**src/rtl/fill_rect_data_gen_pkg.sv**
```systemverilog
// Shared types and defaults for the fill-rect pixel generator: FSM states,
// the RGB444 pixel payload, and the linear framebuffer address helper.
package fill_rect_data_gen_pkg;

  localparam int unsigned DEF_SCREEN_WIDTH = 640;
  localparam int unsigned DEF_ADDR_WIDTH   = 19;
  localparam int unsigned COORD_W          = 16;
  localparam int unsigned CHAN_W           = 4;
  localparam int unsigned PIX_W            = 3 * CHAN_W;
  localparam int unsigned BASE_W           = 32;

  typedef enum logic [1:0] {
    ST_IDLE  = 2'd0,
    ST_SETUP = 2'd1,
    ST_RUN   = 2'd2
  } state_e;

  typedef struct packed {
    logic [CHAN_W-1:0] r;
    logic [CHAN_W-1:0] g;
    logic [CHAN_W-1:0] b;
  } rgb444_t;

  // y*screen_width + x, evaluated at full 32-bit width before any truncation
  function automatic logic [BASE_W-1:0] lin_addr(input logic [COORD_W-1:0] x,
                                                  input logic [COORD_W-1:0] y,
                                                  input int unsigned        sw);
    return BASE_W'(y) * BASE_W'(sw) + BASE_W'(x);
  endfunction

endpackage

```
**src/rtl/fill_rect_raster_counter.sv**
```systemverilog
// Column/row walker for one rectangle: holds the current row base, flags the
// final pixel and presents the address of the pixel that follows the current one.
module fill_rect_raster_counter
  import fill_rect_data_gen_pkg::*;
#(
  parameter int unsigned SCREEN_WIDTH = DEF_SCREEN_WIDTH,
  parameter int unsigned ADDR_WIDTH   = DEF_ADDR_WIDTH
) (
  input  logic                  clk,
  input  logic                  rst_,
  input  logic                  i_load,
  input  logic [BASE_W-1:0]     i_base,
  input  logic [COORD_W-1:0]    i_wid,
  input  logic [COORD_W-1:0]    i_hgt,
  input  logic                  i_adv,
  output logic                  o_last_c,
  output logic [ADDR_WIDTH-1:0] o_next_addr_c
);

  logic [COORD_W-1:0] r_col;
  logic [COORD_W-1:0] r_row;
  logic [BASE_W-1:0]  r_row_base;
  logic               w_col_last;
  logic               w_row_last;

  assign w_col_last = (r_col == i_wid - COORD_W'(1));
  assign w_row_last = (r_row == i_hgt - COORD_W'(1));
  assign o_last_c   = w_col_last & w_row_last;

  // End of a row jumps to the next row base; otherwise step one pixel right
  assign o_next_addr_c = w_col_last ? ADDR_WIDTH'(r_row_base + BASE_W'(SCREEN_WIDTH))
                                    : ADDR_WIDTH'(r_row_base + BASE_W'(r_col) + BASE_W'(1));

  always_ff @(posedge clk or negedge rst_) begin
    if (!rst_) begin
      r_col      <= '0;
      r_row      <= '0;
      r_row_base <= '0;
    end else if (i_load) begin
      r_col      <= '0;
      r_row      <= '0;
      r_row_base <= i_base;
    end else if (i_adv) begin
      if (w_col_last) begin
        r_col      <= '0;
        r_row      <= r_row + COORD_W'(1);
        r_row_base <= r_row_base + BASE_W'(SCREEN_WIDTH);
      end else begin
        r_col <= r_col + COORD_W'(1);
      end
    end
  end

endmodule

```
**src/rtl/fill_rect_data_gen.sv**
```systemverilog
// Fill-rect pixel generator: latches a decoded rectangle command and streams one
// {address, RGB444} write per rts/rtr transfer toward the memory arbiter.
module fill_rect_data_gen
  import fill_rect_data_gen_pkg::*;
#(
  parameter int unsigned SCREEN_WIDTH = DEF_SCREEN_WIDTH,
  parameter int unsigned ADDR_WIDTH   = DEF_ADDR_WIDTH
) (
  input  logic                  clk,
  input  logic                  rst_,
  input  logic [COORD_W-1:0]    cmd_data_origx,
  input  logic [COORD_W-1:0]    cmd_data_origy,
  input  logic [COORD_W-1:0]    cmd_data_wid,
  input  logic [COORD_W-1:0]    cmd_data_hgt,
  input  logic [CHAN_W-1:0]     cmd_data_rval,
  input  logic [CHAN_W-1:0]     cmd_data_gval,
  input  logic [CHAN_W-1:0]     cmd_data_bval,
  input  logic                  addr_start_strobe,
  output logic                  data_gen_is_idle,
  output logic                  arb_rts,
  input  logic                  arb_rtr,
  output logic [ADDR_WIDTH-1:0] arb_addr,
  output logic [PIX_W-1:0]      arb_data,
  output logic                  rect_done
);

  state_e                r_state;
  state_e                w_state_nxt;
  logic [COORD_W-1:0]    r_wid;
  logic [COORD_W-1:0]    r_hgt;
  logic                  r_arb_rts;
  logic [ADDR_WIDTH-1:0] r_arb_addr;
  logic [PIX_W-1:0]      r_arb_data;
  logic                  r_rect_done;

  logic                  w_xfc;
  logic                  w_load;
  logic                  w_rts_nxt;
  logic                  w_done_nxt;
  logic [ADDR_WIDTH-1:0] w_addr_nxt;
  logic [PIX_W-1:0]      w_data_nxt;
  logic [BASE_W-1:0]     w_start_base;
  rgb444_t               w_rgb;
  logic                  w_last;
  logic [ADDR_WIDTH-1:0] w_next_addr;

  assign w_xfc        = r_arb_rts & arb_rtr;
  assign w_start_base = lin_addr(cmd_data_origx, cmd_data_origy, SCREEN_WIDTH);
  assign w_rgb        = '{r: cmd_data_rval, g: cmd_data_gval, b: cmd_data_bval};

  fill_rect_raster_counter #(
    .SCREEN_WIDTH (SCREEN_WIDTH),
    .ADDR_WIDTH   (ADDR_WIDTH)
  ) u_raster (
    .clk           (clk),
    .rst_          (rst_),
    .i_load        (w_load),
    .i_base        (w_start_base),
    .i_wid         (r_wid),
    .i_hgt         (r_hgt),
    .i_adv         (w_xfc),
    .o_last_c      (w_last),
    .o_next_addr_c (w_next_addr)
  );

  // Next-state and next-output decode; fields are sampled in SETUP, not at the strobe
  always_comb begin
    w_state_nxt = r_state;
    w_load      = 1'b0;
    w_rts_nxt   = r_arb_rts;
    w_done_nxt  = 1'b0;
    w_addr_nxt  = r_arb_addr;
    w_data_nxt  = r_arb_data;
    case (r_state)
      ST_IDLE: begin
        if (addr_start_strobe) w_state_nxt = ST_SETUP;
      end
      ST_SETUP: begin
        w_load     = 1'b1;
        w_data_nxt = w_rgb;
        if ((cmd_data_wid == '0) || (cmd_data_hgt == '0)) begin
          w_state_nxt = ST_IDLE;
          w_done_nxt  = 1'b1;
        end else begin
          w_state_nxt = ST_RUN;
          w_rts_nxt   = 1'b1;
          w_addr_nxt  = ADDR_WIDTH'(w_start_base);
        end
      end
      ST_RUN: begin
        if (w_xfc) begin
          if (w_last) begin
            w_state_nxt = ST_IDLE;
            w_rts_nxt   = 1'b0;
            w_done_nxt  = 1'b1;
          end else begin
            w_addr_nxt = w_next_addr;
          end
        end
      end
      default: w_state_nxt = ST_IDLE;
    endcase
  end

  always_ff @(posedge clk or negedge rst_) begin
    if (!rst_) begin
      r_state     <= ST_IDLE;
      r_wid       <= '0;
      r_hgt       <= '0;
      r_arb_rts   <= 1'b0;
      r_arb_addr  <= '0;
      r_arb_data  <= '0;
      r_rect_done <= 1'b0;
    end else begin
      r_state     <= w_state_nxt;
      r_arb_rts   <= w_rts_nxt;
      r_arb_addr  <= w_addr_nxt;
      r_arb_data  <= w_data_nxt;
      r_rect_done <= w_done_nxt;
      if (w_load) begin
        r_wid <= cmd_data_wid;
        r_hgt <= cmd_data_hgt;
      end
    end
  end

  assign data_gen_is_idle = (r_state == ST_IDLE);
  assign arb_rts          = r_arb_rts;
  assign arb_addr         = r_arb_addr;
  assign arb_data         = r_arb_data;
  assign rect_done        = r_rect_done;

endmodule
```
**config.mk**
```make
export PLATFORM = asap7
export DESIGN_NAME = fill_rect_data_gen
export DESIGN_NICKNAME = d
export VERILOG_FILES = /design/src/rtl/fill_rect_data_gen_pkg.sv /design/src/rtl/fill_rect_raster_counter.sv /design/src/rtl/fill_rect_data_gen.sv
export SDC_FILE = /design/constraint.sdc
export NUM_CORES = 1
export LEC_CHECK = 0
export BUFFER_PORTS_ARGS = -buffer_cell BUFx3_ASAP7_75t_R
export CORE_ASPECT_RATIO = 1.4
export CORE_UTILIZATION = 25
export CORNER = BC
export CTS_BUF_LIST = BUFx4_ASAP7_75t_R
export DETAILED_ROUTE_END_ITERATION = 10
export PLACE_DENSITY = 0.41
export SLEW_MARGIN = 30
export SYNTH_ARGS = -nofsm -noshare
export SYNTH_HDL_FRONTEND = slang
export SYNTH_SLANG_ARGS = --single-unit
```
**constraint.sdc**
```tcl
# times in ps, capacitances in fF
create_clock -name clk -period 527 [get_ports clk]
set_clock_uncertainty 20 [all_clocks]
set_input_delay 105.4 -clock clk [delete_from_list [all_inputs] [get_ports clk]]
set_output_delay 105.4 -clock clk [all_outputs]
set_load 2 [all_outputs]
```
**Word-level counts from Yosys, hierarchy flattened**

Index checks and enable logic that the tools add are counted.

- Add/sub/neg operators: 8
- Multiply operators: 1
- Eq/ne operators: 9
- Multiplexer cells: 28
- Bitwise gates (word level): 2
- Reduce and logical (&&, ||, !) cells: 11

Operator list:

| kind | count |
|---|---|
| $mux W16 | 6 |
| $mux W32 | 3 |
| $mux W19 | 4 |
| $pmux W19 S2 | 1 |
| $add A16 B1 Y16 const B | 2 |
| $add A32 B10 Y32 const B | 1 |
| $eq A16 B16 Y1 | 2 |
| $logic_not A16 Y1 | 2 |
| $sub A16 B1 Y16 const B | 2 |
| $add A26 B16 Y27 | 1 |
| $add A19 B1 Y19 const B | 1 |
| $add A19 B16 Y19 | 1 |
| $mul A16 B3 Y19 const B | 1 |
| $mux W2 | 4 |
| $reduce_and A4 Y1 | 2 |
| $mux W1 | 7 |
| $ne A2 B2 Y1 const B | 3 |
| $pmux W2 S3 | 1 |
| $reduce_bool A2 Y1 | 3 |
| $ne A2 B1 Y1 const B | 2 |
| $pmux W1 S2 | 2 |
| $reduce_and A3 Y1 | 1 |
| $and A1 B1 Y1 | 2 |
| $eq A2 B1 Y1 const B | 1 |
| other kinds (4) | 4 |

- Register bits: 131
- Input bits: 80
- Output and inout port bits: 34

**Longest topological paths before layout**

Gate-level depths: netlist (run 1).

- Depth in word-level cells: 6
- Gate-level depth with buffers: 20

**Modules after synthesis**

Synthesis (run 1) repeated with hierarchy kept, for this count alone.

- Cell total of the unflattened synthesis: 1260
- Area, all modules: 157.464 µm²

By module, submodules not included:

| module | instances | cells each | area an instance (µm²) | sequential area each (µm²) |
|---|---|---|---|---|
| fill_rect_raster_counter | 1 | 651 | 81.123 | 19.333 |
| fill_rect_data_gen | 1 | 609 | 76.341 | 25.398 |

**Least setup slack after synthesis (run 1)**

No wires, ideal clock.

- Path kind: input to register
- From: in cmd_data_origy[3]
- To: reg r_arb_addr[17], in the netlist arb_addr[17]
- Setup time: 14.7 ps
- Data arrival time: 479.9 ps
- Required time: 492.3 ps
- Setup slack: 12.4 ps
- Stages on the path: 19
- Path buffers: 1
- Cell sequence: BUFx2 XOR2x2 AND3x1 FAx1 INVx1 MAJx2 MAJx2 MAJx2 MAJx2 INVx1 FAx1 INVx1 OR2x2 AOI211x1 AOI21x1 OA211x2 AO21x1 AOI211x1 AO21x1

- Word-level cells in the longest chain between the ends: 4

Ends and longest elaborated chain:

| what | RTL line | RTL |
|---|---|---|
| start, declared | fill_rect_data_gen.sv:12 | `input logic [COORD_W-1:0] cmd_data_origy,` |
| $mul A16 B3 Y19 | fill_rect_data_gen_pkg.sv:28 | `return BASE_W'(y) * BASE_W'(sw) + BASE_W'(x);` |
| $add A26 B16 Y27 | fill_rect_data_gen_pkg.sv:28 |  |
| $mux W19 | fill_rect_data_gen.sv:81 | `if ((cmd_data_wid == '0) \|\| (cmd_data_hgt == '0)) begin` |
| $pmux W19 S2 | fill_rect_data_gen.sv:74 | `case (r_state)` |
| end signal, assigned | fill_rect_data_gen.sv:117 | `r_arb_addr <= w_addr_nxt;` |
| end, declared | fill_rect_data_gen.sv:32 | `logic [ADDR_WIDTH-1:0] r_arb_addr;` |

No other way between the ends. The select of a mux whose other input is x is not followed.
A chain may end at the register's enable or synchronous reset.

**Worst setup path after layout (run 1)**

- From: in cmd_data_origy[1]
- To: reg r_arb_addr[17], in the netlist arb_addr[17]

Same word-level chain as after synthesis.

==> metrics, run 1 <==
vias per cell=6.96; share of layout cells above drive strength 1=34.7%; I/O pins=114; area grow syn2layout=13.9%; #FFs+latches synth=118; cts bufs inserted=17; first-pass GRT wire length=5.34 mm; Post-CTS Setup Bufs=0; ys async rst share=100%; Die Ht=29.8 µm; start point of the critical path=cmd_data_origy[1]; reg2reg start=r_hgt[1]; setup_tns=0 ps; Rel. slew slack=39.8%; Arr. time, crit path=478 ps; Slew @ Worst Pin=193 ps; time the worst path needs with I/O delays and setup=455 ps; Required @ worst endpoint=549 ps; DIE AREA=651 µm²; WL M2=1.29 mm; Synth cell types=44; drt pass-1 iters=4; Slew Limit Fails=0; Worst VDD drop=2.71 mV; R2R cell count=10; vias=10021; Main synth FF type=DFFASRHQNx1; yosys warns=1; clock root cell=BUFx4; die width=21.9 µm; Hold-fix buffers, CTS=0; Rows=102; CP endpoint kind=register; Synth Instances=1038; mapped cell area=138 µm²; RSZ-0062 raised after global routing=false; max_cap viols=0; clk slew on worst S/H paths=18 ps; Core Area=546 µm²; Initial Util=25.3%; reg-to-reg endpoint=arb_addr[7]; RD Place Congestion=0.566; detailed placer's ending HPWL=2.73 mm; final WL=3.59 mm; DRC=0; CTS tree=built; vias in the first global route=9337; Antenna Cells=0; clk buf depth=2; Remaining Overflow, GRT=0; flop2flop setup slack=107 ps; Crit Path Class=input port to register; worst skew pair latency=59 ps; total track usage=6.64%; 1st-iter DRT viols=209; Worst Setup EP=arb_addr[17]; wire per inst=2.50 µm; H-tree level count=4; Nets=1310; Total Power=0.00215 W; Fmax achieved=2200 MHz; pwr/cell area=13700 nW/µm²; CTS-repair resized insts=0; final antenna-violating net count=0; status=finished, final reports clean; Crit Path Max Fanout=4; pin count of the biggest net entering global routing=82; setup violators final=0; CTS Sinks=118; CP Launch Type=input port; Hold Crit Class=register to register; P_leak=90.3 nW; Buffers on Ports=109; post-synthesis sequential area ratio=32.4%; Tcrit/Tclk final=86.4%; M4 Routed Length=188 µm; final hold vios=0; M3 WL=1.99 mm; Mean Syn Cell Area=0.133 µm²
how the worst min path moves through the flow:
stage / start / end / slack, ps / cells after the start
6_report: arb_addr[14] / arb_addr[14] / 19 / 1
2_1_floorplan: arb_addr[14] / arb_addr[14] / 17 / 1
3_3_place_gp: arb_addr[14] / arb_addr[14] / 18 / 1
5_1_grt: arb_addr[14] / arb_addr[14] / 20 / 1
3_5_place_dp: arb_addr[14] / arb_addr[14] / 19 / 1
4_1_cts: arb_addr[14] / arb_addr[14] / 19 / 1
cell usage in the layout (no fill, tap or decap), types with 23 or more instances in the layout:
| master | n |
|---|---|
| AO21x1 | 132 |
| OA21x2 | 42 |
| TIEHIx1 | 118 |
| OA211x2 | 23 |
| MAJx2 | 24 |
| AND2x2 | 33 |
| XOR2x2 | 37 |
| OR3x1 | 37 |
| NAND2x1 | 51 |
| OAI21x1 | 32 |
| INVx1 | 87 |
| DFFASRHQNx1 | 118 |
| XNOR2x2 | 75 |
| NOR2x1 | 61 |
| BUFx3 | 121 |
| AND3x1 | 64 |
| OR2x2 | 27 |
critical path, cell delays in order:
cell and delay, ps:
BUFx3 11, XOR2x2 25, AND3x1 26, FAx1 47
INVx1 21, MAJx2 23, MAJx2 20, MAJx2 18
MAJx2 17, INVx1 8, FAx1 19, INVx1 13
OR2x2 19, AOI211x1 12, AOI21x1 15, OA211x2 33
AO21x1 17, AOI211x1 10, AO21x1 15
flip-flops by register name, indices dropped and copies added, names as in the netlist, 2 cells and up:
signal	flops
arb_addr	19
u_raster.r_row_base	19
r_hgt	16
r_wid	16
u_raster.r_col	16
u_raster.r_row	16
arb_data	12
r_state	2
cell type report:
cell class                      count  area (µm²)
Tap cell                          204        5.95
Timing Repair Buffer              122        10.7
Clock buffer                       18        1.84
Tie cell                          118        5.16
Fill cell                        2635         389
Sequential cell                   118        44.7
Multi-Input combinational cell    758        83.6
Clock inverter                     14        1.24
Inverter                           88        3.86
per-layer routing:
layer	up-vias	part of all wire (%)	track usage [%]
M6	0	0	0
M5	0	3.6	1.95
M3	372	55	15.2
M1	3801	-	-
M4	111	5.2	1.86
M7	-	0	0
M2	5737	36	13.0
synthesized netlist by cell type (7+ instances only):
master,count,share of area (%)
AO21x1,132,8.4
DFFASRHQNx1,118,32
INVx1,87,2.8
XNOR2x2,75,8.7
BUFx2,65,3.4
AND3x1,64,4.1
NOR2x1,61,3.9
NAND2x1,51,3.2
OA21x2,42,3.1
OR3x1,37,2.3
XOR2x2,37,4.3
AND2x2,33,2.1
OAI21x1,32,2.7
OR2x2,27,1.7
MAJx2,24,2.3
OA211x2,23,1.9
OR4x1,18,1.3
AND4x1,15,1.1
AOI21x1,15,1.3
AO32x1,10,0.85
FAx1,7,1.0
OR5x1,7,0.59
cells by family (layout without fill, tap and decap cells):
family / count (synthesis) / in the layout / synth area share, %
AND/OR/NAND/NOR: 330 / 330 / 22.3
AO/OA/AOI/OAI: 283 / 283 / 21.7
buffers and inverters: 161 / 242 / 6.89
flip-flops: 118 / 118 / 32.4
XOR/XNOR: 114 / 114 / 13.3
adder cells (fa/ha/maj): 31 / 31 / 3.32
other: 1 / 118 / 0.0317
per-stage QoR:
stage                     util (%)  instances  area [µm²]  hold WS, ps  worst slack [ps]
after floorplan                  -       1155         143         16.9              12.4
after global placement        28.2       1408         154         18.4              12.5
after detailed placement      28.2       1408         154         18.7              12.2
after CTS                     28.8       1440         157         18.8              73.5
after global routing          28.8       1440         157         19.5              56.4
final                         28.8       1440         157         18.6              71.7
report_power, final:
part | total (W) | internal, W | leakage [nW] | switching, W
Sequential | 0.000685 | 0.000497 | 13.5 | 0.000188
Clock | 0.000254 | 0.0000979 | 2.30 | 0.000157
Combinational | 0.00121 | 0.000653 | 74.5 | 0.000557
Total | 0.00215 | 0.00125 | 90.3 | 0.000901
Power figures use the tool's default switching activity.
==> run 2: changes to the inputs <==
Settings changed: CTS_BUF_LIST BUFx4_ASAP7_75t_R to BUFx2_ASAP7_75t_R BUFx4_ASAP7_75t_R BUFx8_ASAP7_75t_R.
==> run 2 against run 1 <==
  * First-iteration DRC count down 5.7%
  * Highest routed layer unchanged
  * Critical endpoint unchanged
  * Combinational power about the same
  * Sequential share of layout area decreased by 0.24 points
  * Clock power increased by 32%
  * Worst setup slack worse by 8.0 ps
  * Global-route usage hardly changed
  * Non-clock buffer count stayed put
  * Fmax is 1.7% lower
==> metrics, run 2 (same netlist as run 1, synthesis figures left out) <==
status=finished, final reports clean (unchanged); Crit Path Max Fanout=4 (unchanged); H-tree level count=4 (unchanged); Tcrit/Tclk final=87.9% (was 86.4%); Rows=102 (unchanged); final hold vios=0 (unchanged); drt pass-1 iters=4 (unchanged); area grow syn2layout=14.9% (was 13.9%); CTS-repair resized insts=0 (unchanged); total track usage=6.65% (was 6.64%); Core Area=546 µm² (unchanged); setup violators final=0 (unchanged); Fmax achieved=2160 MHz (was 2200 MHz); share of layout cells above drive strength 1=34.7% (unchanged); CP Launch Type=input port (unchanged); WL M2=1.30 mm (was 1.29 mm); R2R cell count=10 (unchanged); Hold-fix buffers, CTS=0 (unchanged); RD Place Congestion=0.566 (unchanged); final antenna-violating net count=0 (unchanged); max_cap viols=0 (unchanged); commonest non-fill, non-tap cell in the layout=AO21x1 (unchanged); clk slew on worst S/H paths=13 ps (was 18 ps); Slew Limit Fails=0 (unchanged); Required @ worst endpoint=542 ps (was 549 ps); Nets=1310 (unchanged); vias in the first global route=9342 (was 9337); Hold Crit Class=register to register (unchanged); die width=21.9 µm (unchanged); pwr/cell area=14100 nW/µm² (was 13700 nW/µm²); worst skew pair latency=52 ps (was 59 ps); Slew @ Worst Pin=176 ps (was 193 ps); detailed placer's ending HPWL=2.73 mm (unchanged); Worst VDD drop=2.96 mV (was 2.71 mV); DIE AREA=651 µm² (unchanged); first-pass GRT wire length=5.36 mm (was 5.34 mm); final design utilization=29.0% (was 28.8%); flop2flop setup slack=107 ps (about the same); Post-CTS Setup Bufs=0 (unchanged); I/O pins=114 (unchanged); CTS tree=built (unchanged); Antenna Cells=0 (unchanged); clk buf depth=2 (unchanged); RSZ-0062 raised after global routing=false (unchanged); P_leak=91.7 nW (was 90.3 nW); Arr. time, crit path=478 ps (about the same); CP endpoint kind=register (unchanged); M3 WL=2.00 mm (was 1.99 mm); WHS Path Cells=1 (unchanged); most frequent cells in the layout=AO21x1, BUFx3, DFFASRHQNx1, TIEHIx1, INVx1 (unchanged); Remaining Overflow, GRT=0 (unchanged); vias per cell=6.98 (was 6.96); Crit Path Class=input port to register (unchanged); Buffers on Ports=109 (unchanged); setup_tns=0 ps (unchanged); time the worst path needs with I/O delays and setup=463 ps (was 455 ps); Die Ht=29.8 µm (unchanged); vias=10052 (was 10021); CTS Sinks=118 (unchanged); M4 Routed Length=178 µm (was 188 µm); pin count of the biggest net entering global routing=82 (unchanged); cts bufs inserted=17 (unchanged); DRC=0 (unchanged); wire per inst=2.50 µm (about the same); clock root cell=BUFx8 (was BUFx4); 1st-iter DRT viols=197 (was 209); Rel. slew slack=45.1% (was 39.8%); final WL=3.60 mm (was 3.59 mm); Initial Util=25.3% (unchanged)
run 2: changes by cell type in the layout (fill, tap and decap cells not counted):
| cell | delta |
|---|---|
| BUFx4 | -18 |
| BUFx8 | +18 |
| BUFx2 | +1 |
| INVx2 | -1 |
run 2: stage by stage:
stage	worst slack, ps	std cells	cell area, µm²	total power [W]	hold slack [ps]
after CTS	65.0	1440	158	0.00225	18.9
after global placement	12.5	1408	154	0.00191	18.4
after floorplan	12.4	1155	143	0.00172	16.9
final	63.7	1440	158	0.00223	18.7
after detailed placement	12.2	1408	154	0.00191	18.7
after global routing	46.7	1440	158	0.00232	19.6
run 2: final timing paths:
path	start	end
max in group asynchronous	rst_	r_wid[3]
min reg2reg	arb_addr[14]	arb_addr[14]
min in group asynchronous	rst_	arb_addr[13]
min	arb_addr[14]	arb_addr[14]
max reg2reg	r_hgt[1]	arb_addr[5]
max	cmd_data_origy[1]	arb_addr[17]
run 2: power by group:
part	switching, W	internal [W]
Combinational	0.000557	0.000653
Clock	0.000163	0.000172
Sequential	0.000188	0.000499
run 2: cell type report:
cell class / instances / area, µm²
Tie cell: 118 / 5.16
Clock inverter: 13 / 1.18
Tap cell: 204 / 5.95
Timing Repair Buffer: 122 / 10.7
Inverter: 88 / 3.86
Fill cell: 2621 / 387
Clock buffer: 19 / 3.22
Multi-Input combinational cell: 758 / 83.6
Sequential cell: 118 / 44.7
run 2: routing by layer:
layer	share of wire [%]	track usage, %	up-vias
M7	0	0	-
M3	55	15.2	365
M4	4.9	1.79	104
M1	-	-	3801
M5	3.4	2.01	0
M6	0	0	0
M2	36	13.0	5782
run 2: worst max-delay path, stage by stage:
cell and delay [ps]:
BUFx3 11, XOR2x2 25, AND3x1 26, FAx1 47, INVx1 21, MAJx2 23, MAJx2 20, MAJx2 18
MAJx2 17, INVx1 8, FAx1 19, INVx1 13, OR2x2 19, AOI211x1 13, AOI21x1 15, OA211x2 33
AO21x1 17, AOI211x1 11, AO21x1 15
